**src/rtl/sample_serializer.sv**
```systemverilog
// sample_serializer: captures a 9-sample parallel frame in one cycle and
// replays it as a serial valid/ready stream, one sample per accepted beat.
//
// state | meaning
// ------+-----------------------------------------------
// IDLE  | no frame held, ready to capture a new frame
// SEND  | frame held in the buffer, emitting beats 0..8
module sample_serializer #(
    parameter int DATA_W       = 4,
    parameter bit OLDEST_FIRST = 1'b1
) (
    input  logic              clk,
    input  logic              reset,
    input  logic [DATA_W-1:0] samples_0,
    input  logic [DATA_W-1:0] samples_1,
    input  logic [DATA_W-1:0] samples_2,
    input  logic [DATA_W-1:0] samples_3,
    input  logic [DATA_W-1:0] samples_4,
    input  logic [DATA_W-1:0] samples_5,
    input  logic [DATA_W-1:0] samples_6,
    input  logic [DATA_W-1:0] samples_7,
    input  logic [DATA_W-1:0] samples_8,
    input  logic              load_valid,
    output logic              load_ready,
    output logic [DATA_W-1:0] Data_out,
    output logic              out_valid,
    input  logic              out_ready,
    output logic              out_last,
    output logic [3:0]        out_index,
    output logic              busy,
    output logic [7:0]        frame_count
);

    typedef enum logic {
        IDLE = 1'b0,
        SEND = 1'b1
    } state_t;

    // Buffer slot that is emitted first / how the slot pointer moves per beat.
    localparam logic [3:0] FIRST_POS = OLDEST_FIRST ? 4'd8 : 4'd0;

    state_t            state_q, state_d;
    logic [DATA_W-1:0] buf_q [9];
    logic [DATA_W-1:0] buf_d [9];
    logic [3:0]        idx_q, idx_d;
    logic [3:0]        pos_q, pos_d;
    logic [7:0]        fc_q, fc_d;
    logic [DATA_W-1:0] data_mux;

    logic beat;
    logic last_beat;
    logic load;

    // Handshake decode: a beat completes on out_valid && out_ready, and a new
    // frame may be taken in IDLE or on the final beat of the current frame.
    always_comb begin
        beat       = (state_q == SEND) && out_ready;
        last_beat  = beat && (idx_q == 4'd8);
        load_ready = (state_q == IDLE) || last_beat;
        load       = load_valid && load_ready;
    end

    // Next-state, buffer capture, beat pointer and frame counter update.
    always_comb begin
        state_d = state_q;
        buf_d   = buf_q;
        idx_d   = idx_q;
        pos_d   = pos_q;
        fc_d    = fc_q;

        if (last_beat) begin
            fc_d = fc_q + 8'd1;
        end

        if (load) begin
            state_d  = SEND;
            buf_d[0] = samples_0;
            buf_d[1] = samples_1;
            buf_d[2] = samples_2;
            buf_d[3] = samples_3;
            buf_d[4] = samples_4;
            buf_d[5] = samples_5;
            buf_d[6] = samples_6;
            buf_d[7] = samples_7;
            buf_d[8] = samples_8;
            idx_d    = 4'd0;
            pos_d    = FIRST_POS;
        end else if (last_beat) begin
            // Slot pointer is left alone so Data_out keeps the final sample.
            state_d = IDLE;
            idx_d   = 4'd0;
        end else if (beat) begin
            idx_d = idx_q + 4'd1;
            pos_d = OLDEST_FIRST ? (pos_q - 4'd1) : (pos_q + 4'd1);
        end
    end

    // State, buffer and counter registers; reset discards any held frame.
    always_ff @(posedge clk or negedge reset) begin
        if (!reset) begin
            state_q <= IDLE;
            for (int i = 0; i < 9; i++) begin
                buf_q[i] <= '0;
            end
            idx_q <= 4'd0;
            pos_q <= 4'd0;
            fc_q  <= 8'd0;
        end else begin
            state_q <= state_d;
            for (int i = 0; i < 9; i++) begin
                buf_q[i] <= buf_d[i];
            end
            idx_q <= idx_d;
            pos_q <= pos_d;
            fc_q  <= fc_d;
        end
    end

    // Output sample comes only from the registered buffer, never from samples_*.
    always_comb begin
        case (pos_q)
            4'd0:    data_mux = buf_q[0];
            4'd1:    data_mux = buf_q[1];
            4'd2:    data_mux = buf_q[2];
            4'd3:    data_mux = buf_q[3];
            4'd4:    data_mux = buf_q[4];
            4'd5:    data_mux = buf_q[5];
            4'd6:    data_mux = buf_q[6];
            4'd7:    data_mux = buf_q[7];
            4'd8:    data_mux = buf_q[8];
            default: data_mux = buf_q[0];
        endcase
    end

    // Status outputs derived from the registered state.
    always_comb begin
        Data_out    = data_mux;
        busy        = (state_q == SEND);
        out_valid   = busy;
        out_index   = idx_q;
        out_last    = out_valid && (idx_q == 4'd8);
        frame_count = fc_q;
    end

endmodule
```
**config.mk**
```make
export PLATFORM = asap7
export DESIGN_NAME = sample_serializer
export DESIGN_NICKNAME = d
export VERILOG_FILES = /design/src/rtl/sample_serializer.sv
export SDC_FILE = /design/constraint.sdc
export NUM_CORES = 1
export LEC_CHECK = 0
export ABC_AREA = 1
export BUFFER_PORTS_ARGS = -buffer_cell BUFx2_ASAP7_75t_R
export CAP_MARGIN = 20
export CORE_ASPECT_RATIO = 0.9
export CORE_MARGIN = 0.75
export CORE_UTILIZATION = 40
export CORNER = TC
export CTS_BUF_LIST = BUFx16f_ASAP7_75t_R
export DETAILED_ROUTE_END_ITERATION = 6
export GPL_TIMING_DRIVEN = 0
export PLACE_DENSITY = 0.67
export SYNTH_ARGS = -nofsm -noshare
export SYNTH_HDL_FRONTEND = slang
export SYNTH_SLANG_ARGS = --single-unit
```
**constraint.sdc**
```tcl
# times in ps, capacitances in fF
create_clock -name clk -period 435 [get_ports clk]
set_clock_uncertainty 15 [all_clocks]
set_input_delay 130.5 -clock clk [delete_from_list [all_inputs] [get_ports clk]]
set_output_delay 130.5 -clock clk [all_outputs]
set_load 2 [all_outputs]
```
**asap7_excerpts/config.mk**
```make
# From asap7/config.mk (excerpt)
# A value set with ?= is a default, which the design's own settings replace.
export DONT_USE_CELLS          = *x1p*_ASAP7* *xp*_ASAP7*
export DONT_USE_CELLS          += SDF* ICG*
export MIN_ROUTING_LAYER       ?= M2
export MIN_CLK_ROUTING_LAYER   ?= M4
export MAX_ROUTING_LAYER       ?= M7
```
**asap7_excerpts/tech.lef**
```lef
# From asap7/lef/asap7_tech_1x_201209.lef (excerpt)
LAYER M1
  TYPE ROUTING ;
  DIRECTION VERTICAL ;
  PITCH 0.036 ;
  WIDTH 0.018 ;
END M1
LAYER M2
  TYPE ROUTING ;
  DIRECTION HORIZONTAL ;
  WIDTH 0.018 ;
  PITCH 0.045 0.036 ;
END M2
LAYER M3
  TYPE ROUTING ;
  DIRECTION VERTICAL ;
  PITCH 0.036 ;
  WIDTH 0.018 ;
END M3
LAYER M4
  TYPE ROUTING ;
  DIRECTION HORIZONTAL ;
  PITCH 0.048 ;
  WIDTH 0.024 ;
END M4
LAYER M5
  TYPE ROUTING ;
  DIRECTION VERTICAL ;
  PITCH 0.048 ;
  WIDTH 0.024 ;
END M5
LAYER M6
  TYPE ROUTING ;
  DIRECTION HORIZONTAL ;
  PITCH 0.064 ;
  WIDTH 0.032 ;
END M6
LAYER M7
  TYPE ROUTING ;
  DIRECTION VERTICAL ;
  PITCH 0.064 ;
  WIDTH 0.032 ;
  TYPE ROUTING ;
  DIRECTION VERTICAL ;
END M7
# From asap7/lef/asap7sc7p5t_28_R_1x_220121a.lef (excerpt)
SITE asap7sc7p5t
  CLASS CORE ;
  SIZE 0.054 BY 0.270 ;
END asap7sc7p5t
```
**asap7_excerpts/setRC.tcl**
```tcl
# From asap7/setRC.tcl (excerpt)
# kohm/um and fF/um, for estimates until the routed wires are extracted.
set_layer_rc -layer M2 -resistance 4.62311E-02 -capacitance 1.84542E-01
set_layer_rc -layer M3 -resistance 3.63251E-02 -capacitance 1.53955E-01
set_layer_rc -layer M4 -resistance 2.03083E-02 -capacitance 1.89434E-01
set_layer_rc -layer M5 -resistance 1.93005E-02 -capacitance 1.71593E-01
set_layer_rc -layer M6 -resistance 1.18619E-02 -capacitance 1.76146E-01
set_layer_rc -layer M7 -resistance 1.25311E-02 -capacitance 1.47030E-01
set_wire_rc -signal -resistance 3.23151E-02 -capacitance 1.73323E-01
set_wire_rc -clock -resistance 5.13971E-02 -capacitance 1.44549E-01
```
**asap7_excerpts/cells.lib**
```liberty
/* Parts of the Liberty data used for synthesis and timing (excerpt, values as in the source). It
   holds, for a selection of cell families, the type with the most instances after synthesis of run
   1. Some cells of the worst setup path after layout of run 1 are included. Some of that path's
   arcs have their delay table, with only the index points near the path's slews and loads. Where
   several tables fit an arc's edges, the slowest sets its delay; tables that set no delay on this
   path are left out. All files have the units and conditions of the first. Other cells, attributes
   and tables are omitted. */
/* asap7/lib/NLDM/asap7sc7p5t_AO_RVT_TT_nldm_211120.lib.gz */
library (asap7sc7p5t_AO_RVT_TT_nldm_211120) {
  delay_model : table_lookup;
  capacitive_load_unit (1,ff);
  leakage_power_unit : "1pW";
  time_unit : "1ps";
  voltage_unit : "1V";
  input_threshold_pct_fall : 50;
  input_threshold_pct_rise : 50;
  nom_temperature : 25;
  nom_voltage : 0.7;
  output_threshold_pct_fall : 50;
  output_threshold_pct_rise : 50;
  slew_lower_threshold_pct_fall : 10;
  slew_lower_threshold_pct_rise : 10;
  slew_upper_threshold_pct_fall : 90;
  slew_upper_threshold_pct_rise : 90;
  operating_conditions (PVT_0P7V_25C) {
    process : 1;
    temperature : 25;
    voltage : 0.7;
  }
  lu_table_template (delay_template_7x7_x1) {
    variable_1 : input_net_transition;
    variable_2 : total_output_net_capacitance;
  }
  cell (AO21x1_ASAP7_75t_R) {
    area : 0.08748;
    leakage_power () {
      value : 121.333;
    }
    pin (Y) {
      direction : output;
      function : "(A1 * A2) + (B)";
    }
    pin (A1) {
      direction : input;
      capacitance : 0.556025;
    }
    pin (A2) {
      direction : input;
      capacitance : 0.57002;
    }
    pin (B) {
      direction : input;
      capacitance : 0.570737;
    }
  }
  cell (AO22x1_ASAP7_75t_R) {
    area : 0.13122;
    pin (Y) {
      direction : output;
      function : "(A1 * A2) + (B1 * B2)";
      timing () {
        related_pin : "A1";
        timing_sense : positive_unate;
        timing_type : combinational;
        when : "(A2 * !B1 * B2)";
        cell_rise (delay_template_7x7_x1) {
          index_1 ("10, 20");
          index_2 ("1.44, 2.88");
          values ( \
            "26.0923, 32.4346", \
            "28.4197, 34.7649" \
          );
        }
      }
    }
    pin (A1) {
      direction : input;
      capacitance : 0.373286;
    }
    pin (A2) {
      direction : input;
      capacitance : 0.408576;
    }
    pin (B1) {
      direction : input;
      capacitance : 0.396932;
    }
    pin (B2) {
      direction : input;
      capacitance : 0.423442;
    }
  }
}
/* asap7/lib/NLDM/asap7sc7p5t_INVBUF_RVT_TT_nldm_220122.lib.gz */
library (asap7sc7p5t_INVBUF_RVT_TT_nldm_211120) {
  cell (INVx1_ASAP7_75t_R) {
    area : 0.04374;
    leakage_power () {
      value : 51.1588;
    }
    pin (Y) {
      direction : output;
      function : "!A";
    }
    pin (A) {
      direction : input;
      capacitance : 0.619928;
    }
  }
}
/* asap7/lib/NLDM/asap7sc7p5t_SEQ_RVT_TT_nldm_220123.lib */
library (asap7sc7p5t_SEQ_RVT_TT_nldm_220123) {
  lu_table_template (delay_template_7x7) {
    variable_1 : input_net_transition;
    variable_2 : total_output_net_capacitance;
  }
  cell (DFFASRHQNx1_ASAP7_75t_R) {
    area : 0.37908;
    leakage_power () {
      value : 288.555;
    }
    pin (QN) {
      direction : output;
      function : "IQN";
      timing () {
        related_pin : "CLK";
        timing_sense : non_unate;
        timing_type : rising_edge;
        cell_fall (delay_template_7x7) {
          index_1 ("10, 20");
          index_2 ("1.44, 2.88, 5.76");
          values ( \
            "59.8579, 68.9454, 82.3745", \
            "63.2169, 72.3062, 85.7377" \
          );
        }
      }
    }
    pin (CLK) {
      direction : input;
      capacitance : 0.462899;
    }
    pin (D) {
      direction : input;
      capacitance : 0.561679;
    }
    pin (RESETN) {
      direction : input;
      capacitance : 0.73979;
    }
    pin (SETN) {
      direction : input;
      capacitance : 1.07945;
    }
    ff (IQN,IQNN) {
      clear : "!SETN";
      clocked_on : "CLK";
      next_state : "!D";
      preset : "!RESETN";
    }
  }
}
/* asap7/lib/NLDM/asap7sc7p5t_SIMPLE_RVT_TT_nldm_211120.lib.gz */
library (asap7sc7p5t_SIMPLE_RVT_TT_nldm_211120) {
  lu_table_template (delay_template_7x7_x1) {
    variable_1 : input_net_transition;
    variable_2 : total_output_net_capacitance;
  }
  cell (NAND3x1_ASAP7_75t_R) {
    area : 0.16038;
    pin (Y) {
      direction : output;
      function : "(!A) + (!B) + (!C)";
      timing () {
        related_pin : "C";
        timing_sense : negative_unate;
        timing_type : combinational;
        cell_rise (delay_template_7x7_x1) {
          index_1 ("10, 20");
          index_2 ("0.72, 1.44, 2.88");
          values ( \
            "15.9856, 19.0814, 24.9986", \
            "19.6811, 22.6392, 28.6298" \
          );
        }
      }
    }
    pin (A) {
      direction : input;
      capacitance : 1.29358;
    }
    pin (B) {
      direction : input;
      capacitance : 1.26033;
    }
    pin (C) {
      direction : input;
      capacitance : 1.208;
    }
  }
  cell (NOR2x1_ASAP7_75t_R) {
    area : 0.08748;
    pin (Y) {
      direction : output;
      function : "(!A * !B)";
      timing () {
        related_pin : "B";
        timing_sense : negative_unate;
        timing_type : combinational;
        cell_fall (delay_template_7x7_x1) {
          index_1 ("20, 40, 80");
          index_2 ("0.72, 1.44");
          values ( \
            "11.6821, 14.8341", \
            "15.2783, 19.5744", \
            "20.1884, 25.9605" \
          );
        }
      }
    }
    pin (A) {
      direction : input;
      capacitance : 1.00136;
    }
    pin (B) {
      direction : input;
      capacitance : 1.01718;
    }
  }
}
```
* Word-level counts from Yosys, hierarchy flattened
Index checks and enable logic that the tools add are counted.
Storage, ports and cells: register bits after elaboration 53, output and inout bits 20
Operators by class: add/subtract/negate cells 3, equality and inequality tests 10, multiplexer cells 9, bitwise gates (word level) 1, reduce and logical (&&, ||, !) cells 9
Operators by type and width (number):
- one-hot mux 4 bit (8 select lines) | 1
- two-way mux 4 bit | 6
- equality test 4 x 3 -> 1 bit, second input constant | 4
- adder 8 x 1 -> 8 bit, second input constant | 1
- equality test 4 x 2 -> 1 bit, second input constant | 2
- equality test 4 bit, second input constant | 2
- adder 4 x 1 -> 4 bit, second input constant | 1
- equality test 4 x 1 -> 1 bit, second input constant | 1
- logical AND 1 bit | 4
- nonzero test 2 bit | 2
- subtractor 4 x 1 -> 4 bit, second input constant | 1
- nonzero test 3 bit | 1
- two-way mux 1 bit | 2
- inequality test 2 x 1 -> 1 bit, second input constant | 1
- AND reduction 2 bit | 1
- logical OR 1 bit | 1
- inverter 1 bit | 1

* Depth between registers and ports, before layout
Gate-level depths: netlist of run 1.
depth in word-level cells 6, mapped depth 9

* Worst setup path after synthesis of run 1
No wires, ideal clock.
path type input-to-output, from input port out_ready, to output port load_ready, arrival 239.0 ps, data required time 289.5 ps, path slack 50.5 ps, stages on the path 5, path through INVx1 -> NOR2x2 -> NAND3x2 -> NAND2x2 -> BUFx3
On the way: longest elaborated chain between the ends 3
Ends and longest elaborated chain:
- from (decl) | RTL line 27 | input logic out_ready,
- logical AND 1 bit | RTL line 57 | beat = (state_q == SEND) && out_ready;
- logical AND 1 bit | RTL line 58 | last_beat = beat && (idx_q == 4'd8);
- logical OR 1 bit | RTL line 59 | load_ready = (state_q == IDLE) || last_beat;
- to (decl) | RTL line 24 | output logic load_ready,
Every way passes these cells.

* Worst setup path after layout of run 1
from register pos_q[0], to output port Data_out[1]
On the way: longest elaborated chain between the ends 2, elaborated cells on any way between the ends 9, classes of those cells eq/ne: 8; mux: 1
Ends and longest elaborated chain:
- from (decl) | RTL line 46 | logic [3:0] pos_q, pos_d;
- from (signal assigned) | RTL line 114 | pos_q <= pos_d;
- equality test 4 bit, or another cell as far along | RTL line 121 | case (pos_q)
- one-hot mux 4 bit (8 select lines) * | RTL line 121
- to (decl) | RTL line 25 | output logic [DATA_W-1:0] Data_out,
Every way passes the cells marked *; elsewhere a longest branch is shown, timed or not.

* Cells and area after synthesis of run 1, for the excerpt's cell types
Instances and area:
- DFFASRHQNx1 | number 53, total area 20.091 µm²
- INVx1 | number 47, total area 2.056 µm²
- AO21x1 | number 43, total area 3.762 µm²
- NOR2x1 | number 24, total area 2.100 µm²
- NAND3x1 | number 6, total area 0.962 µm²
- AO22x1 | number 4, total area 0.525 µm²
- types not in the excerpt (22) | number 118, total area 12.145 µm²
- total | number 295, total area 41.640 µm²

* Slew, load and delay along the final worst setup path of run 1
Extracted parasitics: loads include the wires, and delays are computed at the effective capacitance, not at the whole load.
Launch: path type reg-to-output, clock arrival at the launching flip-flop 39.9 ps
Arc by arc:
- DFFASRHQNx1 | timing arc CLK -> QN, transitions rise -> fall, input wire delay 0.0 ps, input slew 12.2 ps, fanout 4, load capacitance 3.63 fF, arc delay 73.1 ps
- BUFx3 | timing arc A -> Y, transitions fall -> fall, input wire delay 0.2 ps, input slew 44.1 ps, fanout 1, load capacitance 1.07 fF, arc delay 28.5 ps
- NOR2x1 | timing arc A -> Y, transitions fall -> rise, input wire delay 0.1 ps, input slew 8.5 ps, fanout 3, load capacitance 4.40 fF, arc delay 24.9 ps
- AND2x4 | timing arc B -> Y, transitions rise -> rise, input wire delay 0.4 ps, input slew 44.6 ps, fanout 4, load capacitance 2.93 fF, arc delay 28.9 ps
- AO22x1 | timing arc A1 -> Y, transitions rise -> rise, input wire delay 0.6 ps, input slew 12.9 ps, fanout 1, load capacitance 1.86 fF, arc delay 28.4 ps
- NOR2x1 | timing arc B -> Y, transitions rise -> fall, input wire delay 0.5 ps, input slew 22.5 ps, fanout 1, load capacitance 1.22 fF, arc delay 14.4 ps
- NAND3x1 | timing arc C -> Y, transitions fall -> rise, input wire delay 0.1 ps, input slew 14.9 ps, fanout 1, load capacitance 0.79 fF, arc delay 18.1 ps
- BUFx2 | timing arc A -> Y, transitions rise -> rise, input wire delay 0.0 ps, input slew 20.2 ps, fanout 1, load capacitance 2.24 fF, arc delay 24.0 ps
End of the path: arrival 282.3 ps, data required time 289.5 ps, path slack 7.2 ps

==> metrics.cfg, run 1 <==
[run_status]
status = completed

[logic_synthesis]
synth_ff_type = DFFASRHQNx1
synth_area_per_cell_sq_um = 0.1412
ys_warn_count = 1
seq_area_frac_synth_pct = 48.25
synth_cells = 295
async_reset_ff_share_pct = 100.0
syn-cell-area_sq_um = 41.64
ys_seq_elements = 53
synth_cell_types = 28

[global_route]
grt_start_max_net_pins = 54
grt-ovfl-total = 0
grt_util_all_layers_pct = 7.498
grt_pass1_vias = 2904
grt_first_pass_wirelength_microns = 1326

[power_and_ir_drop]
p_clk_share_pct = 18.9
swShare_pct = 36.52
p_comb_share_pct = 43.8
internal-power_uw = 463.0
seqPwrFrac_pct = 37.4
p_sw_uw = 266.4
power_leakage_nw = 36.30
peakVddDrop_mv = 5.243
powerDensity_nw_per_um2 = 13850

[sta]
finalSetupViolations = 0
worst_pin_slew_ps = 252.5
fmaxAchievable_mhz = 2337
period_needed_ps = 427.8
drv_slew = 0
period_share_pct = 98.36
layout_setup_ws_ps = 7.155
finalHoldViolations = 0
rsz0062_at_grt = false
slew_headroom_pct = 21.10

[die]
core_area_sq_um = 101.6
die-area_sq_um = 137.0
fp.dieH_microns = 11.18
die_w_microns = 12.25
ios = 60
rows = 35
start_util_pct = 41.00

[clock_tree]
cts_tree = done
path_clk_slew_ps = 12
htreeDepth = 2
cts_made_buffers = 5
cts-root-buf = BUFx16f
cts_buffer_depth = 2
numClockSinks = 53
postCtsHoldBufs = 0
insertion_delay_ps = 42

[finish]
syn_to_final_growth_pct = 26.51
final_common_cell = BUFx2
regArea_sq_um = 20.09
fin_nets = 456
drive_gt1_share_pct = 27.58
final_cell_mix = BUFx2, DFFASRHQNx1, TIEHIx1
multi_input_area_sq_um = 18.62
layout.cells.non_filler = 487
utilization_pct = 51.87
antenna_cells = 0
n_fill_cell = 587

[route]
drt-pass1-iter-count = 2
drt_iter0_drc = 44
drt-vias-per-instance = 5.947
routedWlPerCell_microns = 1.647
ant_nets = 0
vias = 2896
wl_microns = 802
drc_errors = 0

[place]
numPortBuffers = 59
hpwl_microns = 611.4
globalplace.congestion = 0.5479
pre_cts_ws_ps = -8.709
post-place-cells = 476

[worst_setup_path]
crit_arrival_ps = 282
crit_fanout = 4
critPathKind = register to output pin
worstPathRequired_ps = 290
worstSetupEndpointType = output pin
cp-start-kind = register

[hold_path]
worstHoldPathType = register to register

[flow_run]
drv_cap = 0

## routing by layer
metal / GRT usage (%) / vias to the layer above / routed length, microns
M1: - / 1133 / -
M2: 17.86 / 1575 / 322
M3: 14.43 / 159 / 368
M4: 2.950 / 29 / 89
M5: 1.538 / 0 / 22
M6: 0 / 0 / 0
M7: 0 / - / 0
## registers in the layout, summed over array words and instances, names as in the netlist
name	cells
buf_q	36
frame_count	8
out_index	4
pos_q	4
busy	1
## power by group through the flow
stage / registers (mW) / logic [mW] / clock network, mW
floorplan: 0.271 / 0.250 / 0
global placement: 0.274 / 0.305 / 0
detailed placement: 0.275 / 0.309 / 0
CTS: 0.273 / 0.312 / 0.139
global route: 0.276 / 0.338 / 0.142
finish: 0.273 / 0.319 / 0.138
## worst max-delay path, cell delays in order (launching register included)
cell and delay (ps):
DFFASRHQNx1 73, BUFx3 28, NOR2x1 25, AND2x4 29
AO22x1 28, NOR2x1 14, NAND3x1 18, BUFx2 24
## what timing repair did
action	4_1_cts	5_1_grt
resized for setup	3	5
pin swaps	1	1
setup buffers	1	3
setup endpoints to repair	5	5
endpoints found under the hold margin	0	0
## cells in the mapped netlist (2+ instances only)
cell / count / area (sq um)
OAI21x1: 2 / 0.2333
AO22x1: 4 / 0.5249
NOR3x1: 2 / 0.3208
OAI22x1: 4 / 0.5832
AND3x1: 39 / 3.412
INVx1: 47 / 2.056
NOR2x2: 2 / 0.2916
AOI211x1: 4 / 0.6998
NOR2x1: 24 / 2.100
AND2x2: 8 / 0.6998
NAND2x1: 24 / 2.100
BUFx3: 2 / 0.1750
DFFASRHQNx1: 53 / 20.09
BUFx2: 8 / 0.5832
OA21x2: 3 / 0.3062
NAND3x1: 6 / 0.9623
XOR2x2: 9 / 1.443
NAND2x2: 2 / 0.2916
AO21x1: 43 / 3.762
## logic make-up after synthesis
group                     synth area share, %
xor gates and xnor gates                3.466
buffers and inverters                   7.633
and+or+nand+nor                         25.35
DFF                                     48.25
other                                  0.1050
AOI/OAI and AO/OA                       15.20
## final cells by class
cell class              count  area share [%]
clock buffers               5           3.045
repair buffers             63           8.829
flip-flops and latches     53           38.14
tie cells                  53           4.401
well taps                  70           3.875
multi-input cells         180           35.34
inverters                  50           4.401
clock inverters             3          0.4152
plain buffers              10           1.550
## worst paths after layout
check	start	end	slack (ps)	depth (start not counted)
worst max-delay path	pos_q[0]	Data_out[1]	7	7
worst min-delay path	buf_q[27]	buf_q[27]	55	2
worst max register to register	busy	buf_q[14]	131	8
worst min register to register	buf_q[27]	buf_q[27]	55	2
max in group asynchronous	reset	pos_q[0]	231	1
min in group asynchronous	reset	buf_q[13]	111	1
## metrics by stage
stage          cell area (sq um)  hold WS [ps]  power (mW)  TNS (ps)
6_report                   52.68         54.56      0.7295         0
5_1_grt                    52.68         56.55      0.7561         0
4_1_cts                    52.25         54.20      0.7233         0
3_5_place_dp               50.26         54.05      0.5837    -8.709
3_3_place_gp               50.26         54.09      0.5790    -7.370
2_1_floorplan              43.92         52.29      0.5208         0
Note: power is estimated with default switching activity, not from simulation.
==> run 2: changes to the inputs <==
--- a/constraint.sdc
+++ b/constraint.sdc
@@ -4,3 +4,3 @@
 set_input_delay 130.5 -clock clk [delete_from_list [all_inputs] [get_ports clk]]
 set_output_delay 130.5 -clock clk [all_outputs]
-set_load 2 [all_outputs]
+set_load 1 [all_outputs]
==> metrics.cfg, run 2 (same netlist as run 1, synthesis figures left out) <==
[sta]
finalHoldViolations = 0
worst_pin_slew_ps = 253.2
period_needed_ps = 425.5
rsz0062_at_grt = false
slew_headroom_pct = 20.86
drv_slew = 0
period_share_pct = 97.81
finalSetupViolations = 0
whs_ps = 54.56
fmaxAchievable_mhz = 2350

[place]
globalplace.congestion = 0.5479
hpwl_microns = 611.4
place_area_sq_um = 50.26
post-place-cells = 476
numPortBuffers = 59

[die]
rows = 35
start_util_pct = 41.00
die_w_microns = 12.25
core_area_sq_um = 101.6
die-area_sq_um = 137.0
ios = 60
fp.dieH_microns = 11.18

[clock_tree]
cts_made_buffers = 5
cts_buffer_depth = 2
cts-root-buf = BUFx16f
path_clk_slew_ps = 12
postCtsHoldBufs = 0
cts_tree = done
htreeDepth = 2
insertion_delay_ps = 42
numClockSinks = 53

[finish]
drive_gt1_share_pct = 27.58
largest_reg_flops = 36
n_fill_cell = 587
fin_area_sq_um = 52.68
largest_register = buf_q
layout.cells.non_filler = 487
final_common_cell = BUFx2
antenna_cells = 0
final_cell_mix = BUFx2, DFFASRHQNx1, TIEHIx1
syn_to_final_growth_pct = 26.51
fin_nets = 456

[worst_setup_path]
path_delay_family = simple AND/OR/NAND/NOR gates
path_cells = BUFx3, NOR2x1, AND2x4, AO22x1, NOR2x1, NAND3x1, BUFx2
worstPathRequired_ps = 290
worstSetupEndpointType = output pin
crit_arrival_ps = 280
crit_fanout = 4
worst-path-buf-inv = 2
critPathKind = register to output pin
cpMostUsedCell = NOR2x1
slowest_delay_ps = 73
cp-start-kind = register
slowest_stage = DFFASRHQNx1

[global_route]
grt_util_all_layers_pct = 7.498
grt-ovfl-total = 0
grt_pass1_vias = 2904
grt_start_max_net_pins = 54
grt_first_pass_wirelength_microns = 1326

[power_and_ir_drop]
power_leakage_nw = 36.30
total_power_uw = 719.9
peakVddDrop_mv = 5.230
powerDensity_nw_per_um2 = 13670

[flow_run]
drv_cap = 0

[route]
routedWlPerCell_microns = 1.645
drt-vias-per-instance = 5.936
wl_microns = 801
drc_errors = 0
vias = 2891
drt_iter0_drc = 47
drt-pass1-iter-count = 2
ant_nets = 0

[run_status]
status = completed

[hold_path]
worstHoldPathType = register to register

## run 2: cell counts in the layout (fill, tap and decap cells not counted)
Identical to the previous run, type by type.
## run 2: final timing paths
kind | startpoint | to | depth (start not counted) | slack [ps]
max in group asynchronous | reset | pos_q[0] | 1 | 232
worst min-delay path | buf_q[27] | buf_q[27] | 2 | 55
worst max register to register | busy | buf_q[14] | 8 | 131
worst min register to register | buf_q[27] | buf_q[27] | 2 | 55
min in group asynchronous | reset | buf_q[13] | 1 | 111
worst max-delay path | pos_q[0] | Data_out[1] | 7 | 10
## run 2: power breakdown
group          switching (mW)  total, mW  internal, mW  leakage (nW)
Sequential             0.0371      0.273         0.235          9.03
Clock                  0.0552      0.137        0.0822          2.79
Combinational           0.165      0.310         0.145          24.5
## run 2: worst min-delay path: cells and delay by family (launching register included)
family,cells,cell delay (ps)
AO/OA/AOI/OAI,1,21
buffers and inverters,1,10
flip-flops,1,51
## run 2: through the flow
stage,setup TNS [ps],worst slack (ps),utilization (%)
floorplan,0,51.62,-
global placement,-5.246,-5.246,49.49
detailed placement,-6.583,-6.583,49.49
CTS,0,0.2504,51.44
global route,0,2.363,51.87
finish,0,9.541,51.87
## run 2: area by class of cell
type,count,area (sq um),share of cell area [%]
Tap cell,70,2.041,3.875
Inverter,50,2.318,4.401
Multi-Input combinational cell,180,18.62,35.34
Sequential cell,53,20.09,38.14
Clock buffer,5,1.604,3.045
Tie cell,53,2.318,4.401
Buffer,10,0.8165,1.550
Clock inverter,3,0.2187,0.4152
Timing Repair Buffer,63,4.651,8.829
## run 2: per-layer routing
metal	track usage [%]	wire length, microns	up-vias
M1	-	-	1133
M3	14.43	367	156
M2	17.86	323	1573
M6	0	0	0
M7	0	0	-
M4	2.950	88	29
M5	1.538	22	0
## run 2: repair_timing
action                     in CTS  in global routing
resized for setup               2                  6
gates cloned                    0                  0
setup buffers                   1                  3
pin swaps                       1                  1
setup endpoints to repair       5                  5
==> run 3: changes to the inputs <==
CELL_PAD_IN_SITES_DETAIL_PLACEMENT = 0   (was default)
CELL_PAD_IN_SITES_GLOBAL_PLACEMENT = 2   (was default)
CORE_UTILIZATION = 37   (was 40)
PLACE_DENSITY = 0.86   (was 0.67)
==> metrics.cfg, run 3 (same netlist as run 1, synthesis figures left out) <==
[run_status]
status = completed

[finish]
fin_nets = 457
final_cell_mix = BUFx2, DFFASRHQNx1, TIEHIx1
layout.cells.non_filler = 492
syn_to_final_growth_pct = 27.38
largest_reg_flops = 36
n_fill_cell = 645
utilization_pct = 47.73
antenna_cells = 0
final_common_cell = BUFx2
largest_register = buf_q
drive_gt1_share_pct = 28.47

[worst_setup_path]
worstSetupEndpointType = output pin
r2r_setup_slack_ps = 135
critPathKind = register to output pin
slowest_delay_ps = 76
cp-start-kind = register
crit_cells = 6
path_cells = NAND2x1, NOR2x1, XOR2x2, NAND2x1, NAND3x1, BUFx2
crit_fanout = 5
worst-path-buf-inv = 1
path_delay_family = simple AND/OR/NAND/NOR gates
worstPathRequired_ps = 290
cpMostUsedCell = NAND2x1
slowest_stage = DFFASRHQNx1
worstRegToRegCells = 8
crit_arrival_ps = 278

[power_and_ir_drop]
peakVddDrop_mv = 4.063
power_leakage_nw = 36.64
total_power_uw = 727.4
powerDensity_nw_per_um2 = 13710

[die]
ios = 60
core_area_sq_um = 111.1
die-area_sq_um = 146.7
rows = 37
start_util_pct = 37.47
fp.dieH_microns = 11.56
die_w_microns = 12.68

[clock_tree]
numClockSinks = 53
cts_buffer_depth = 2
insertion_delay_ps = 42
cts-root-buf = BUFx16f
path_clk_slew_ps = 14
postCtsHoldBufs = 0
htreeDepth = 2
cts_tree = done
cts_made_buffers = 5

[place]
hpwl_microns = 612.3
numPortBuffers = 59
pre_cts_ws_ps = -7.362
globalplace.congestion = 0.5311
post-place-cells = 480

[global_route]
grt_util_all_layers_pct = 6.874
grt_pass1_vias = 2831
grt_start_max_net_pins = 54
grt-ovfl-total = 0
grt_first_pass_wirelength_microns = 1296

[route]
drt-vias-per-instance = 5.896
wl_m2_microns = 354
routed-wl-m4_microns = 56
drt-pass1-iter-count = 2
m3_length_microns = 369
vias = 2901
routedWlPerCell_microns = 1.642
wl_microns = 808
ant_nets = 0
drc_errors = 0
drt_iter0_drc = 75

[sta]
period_share_pct = 97.24
slew_headroom_pct = 26.65
layout_setup_ws_ps = 11.99
worst_pin_slew_ps = 234.7
finalSetupViolations = 0
rsz0062_at_grt = false
drv_slew = 0
finalHoldViolations = 0
fmaxAchievable_mhz = 2364
period_needed_ps = 423.0

[hold_path]
min_path_cells = 2
worstHoldPathType = register to register

[flow_run]
drv_cap = 0

[run 3: power breakdown]
part	switching, mW	leakage, nW	internal, mW
Sequential	0.0378	9.03	0.235
Combinational	0.167	24.7	0.147
Clock	0.0574	2.86	0.0831
[run 3: layer usage]
metal	GRT usage (%)	vias up	part of all wire, %
M1	-	1135	-
M2	17.23	1592	44
M3	12.89	135	46
M4	1.755	39	6.9
M5	1.966	0	3.5
M6	0	0	0
M7	0	-	0
[run 3: what timing repair did]
item                       CTS  global route
pin swaps                    1             1
setup buffers                1             4
setup endpoints to repair    5             5
resized for setup            3             7
[run 3: layout make-up]
cell class / count / area, sq um / area share [%]
Buffer: 10 / 0.8165 / 1.539
Clock inverter: 3 / 0.2624 / 0.4948
Tap cell: 74 / 2.158 / 4.068
Multi-Input combinational cell: 180 / 18.74 / 35.32
Tie cell: 53 / 2.318 / 4.371
Sequential cell: 53 / 20.09 / 37.88
Inverter: 50 / 2.318 / 4.371
Timing Repair Buffer: 64 / 4.739 / 8.933
Clock buffer: 5 / 1.604 / 3.024
[run 3: path summary, 6_finish.rpt]
| kind | from | to |
|---|---|---|
| hold reg to reg | buf_q[26] | buf_q[26] |
| min in group asynchronous | reset | buf_q[5] |
| max in group asynchronous | reset | buf_q[11] |
| setup reg to reg | busy | buf_q[14] |
| hold / removal | buf_q[26] | buf_q[26] |
| setup / recovery | pos_q[0] | Data_out[0] |
[run 3: per-stage QoR]
step	hold slack, ps	cell area [sq um]	TNS (ps)
after global placement	54.31	50.37	-6.329
after floorplan	52.29	43.92	0
after global routing	54.96	53.04	0
after CTS	54.15	52.42	0
final	53.46	53.04	0
after detailed placement	54.12	50.37	-7.362
[run 3: tightest hold or removal path, stage by stage, from the launching register on]
cell         delay (ps)
DFFASRHQNx1          52
INVx1                10
AO21x1               20
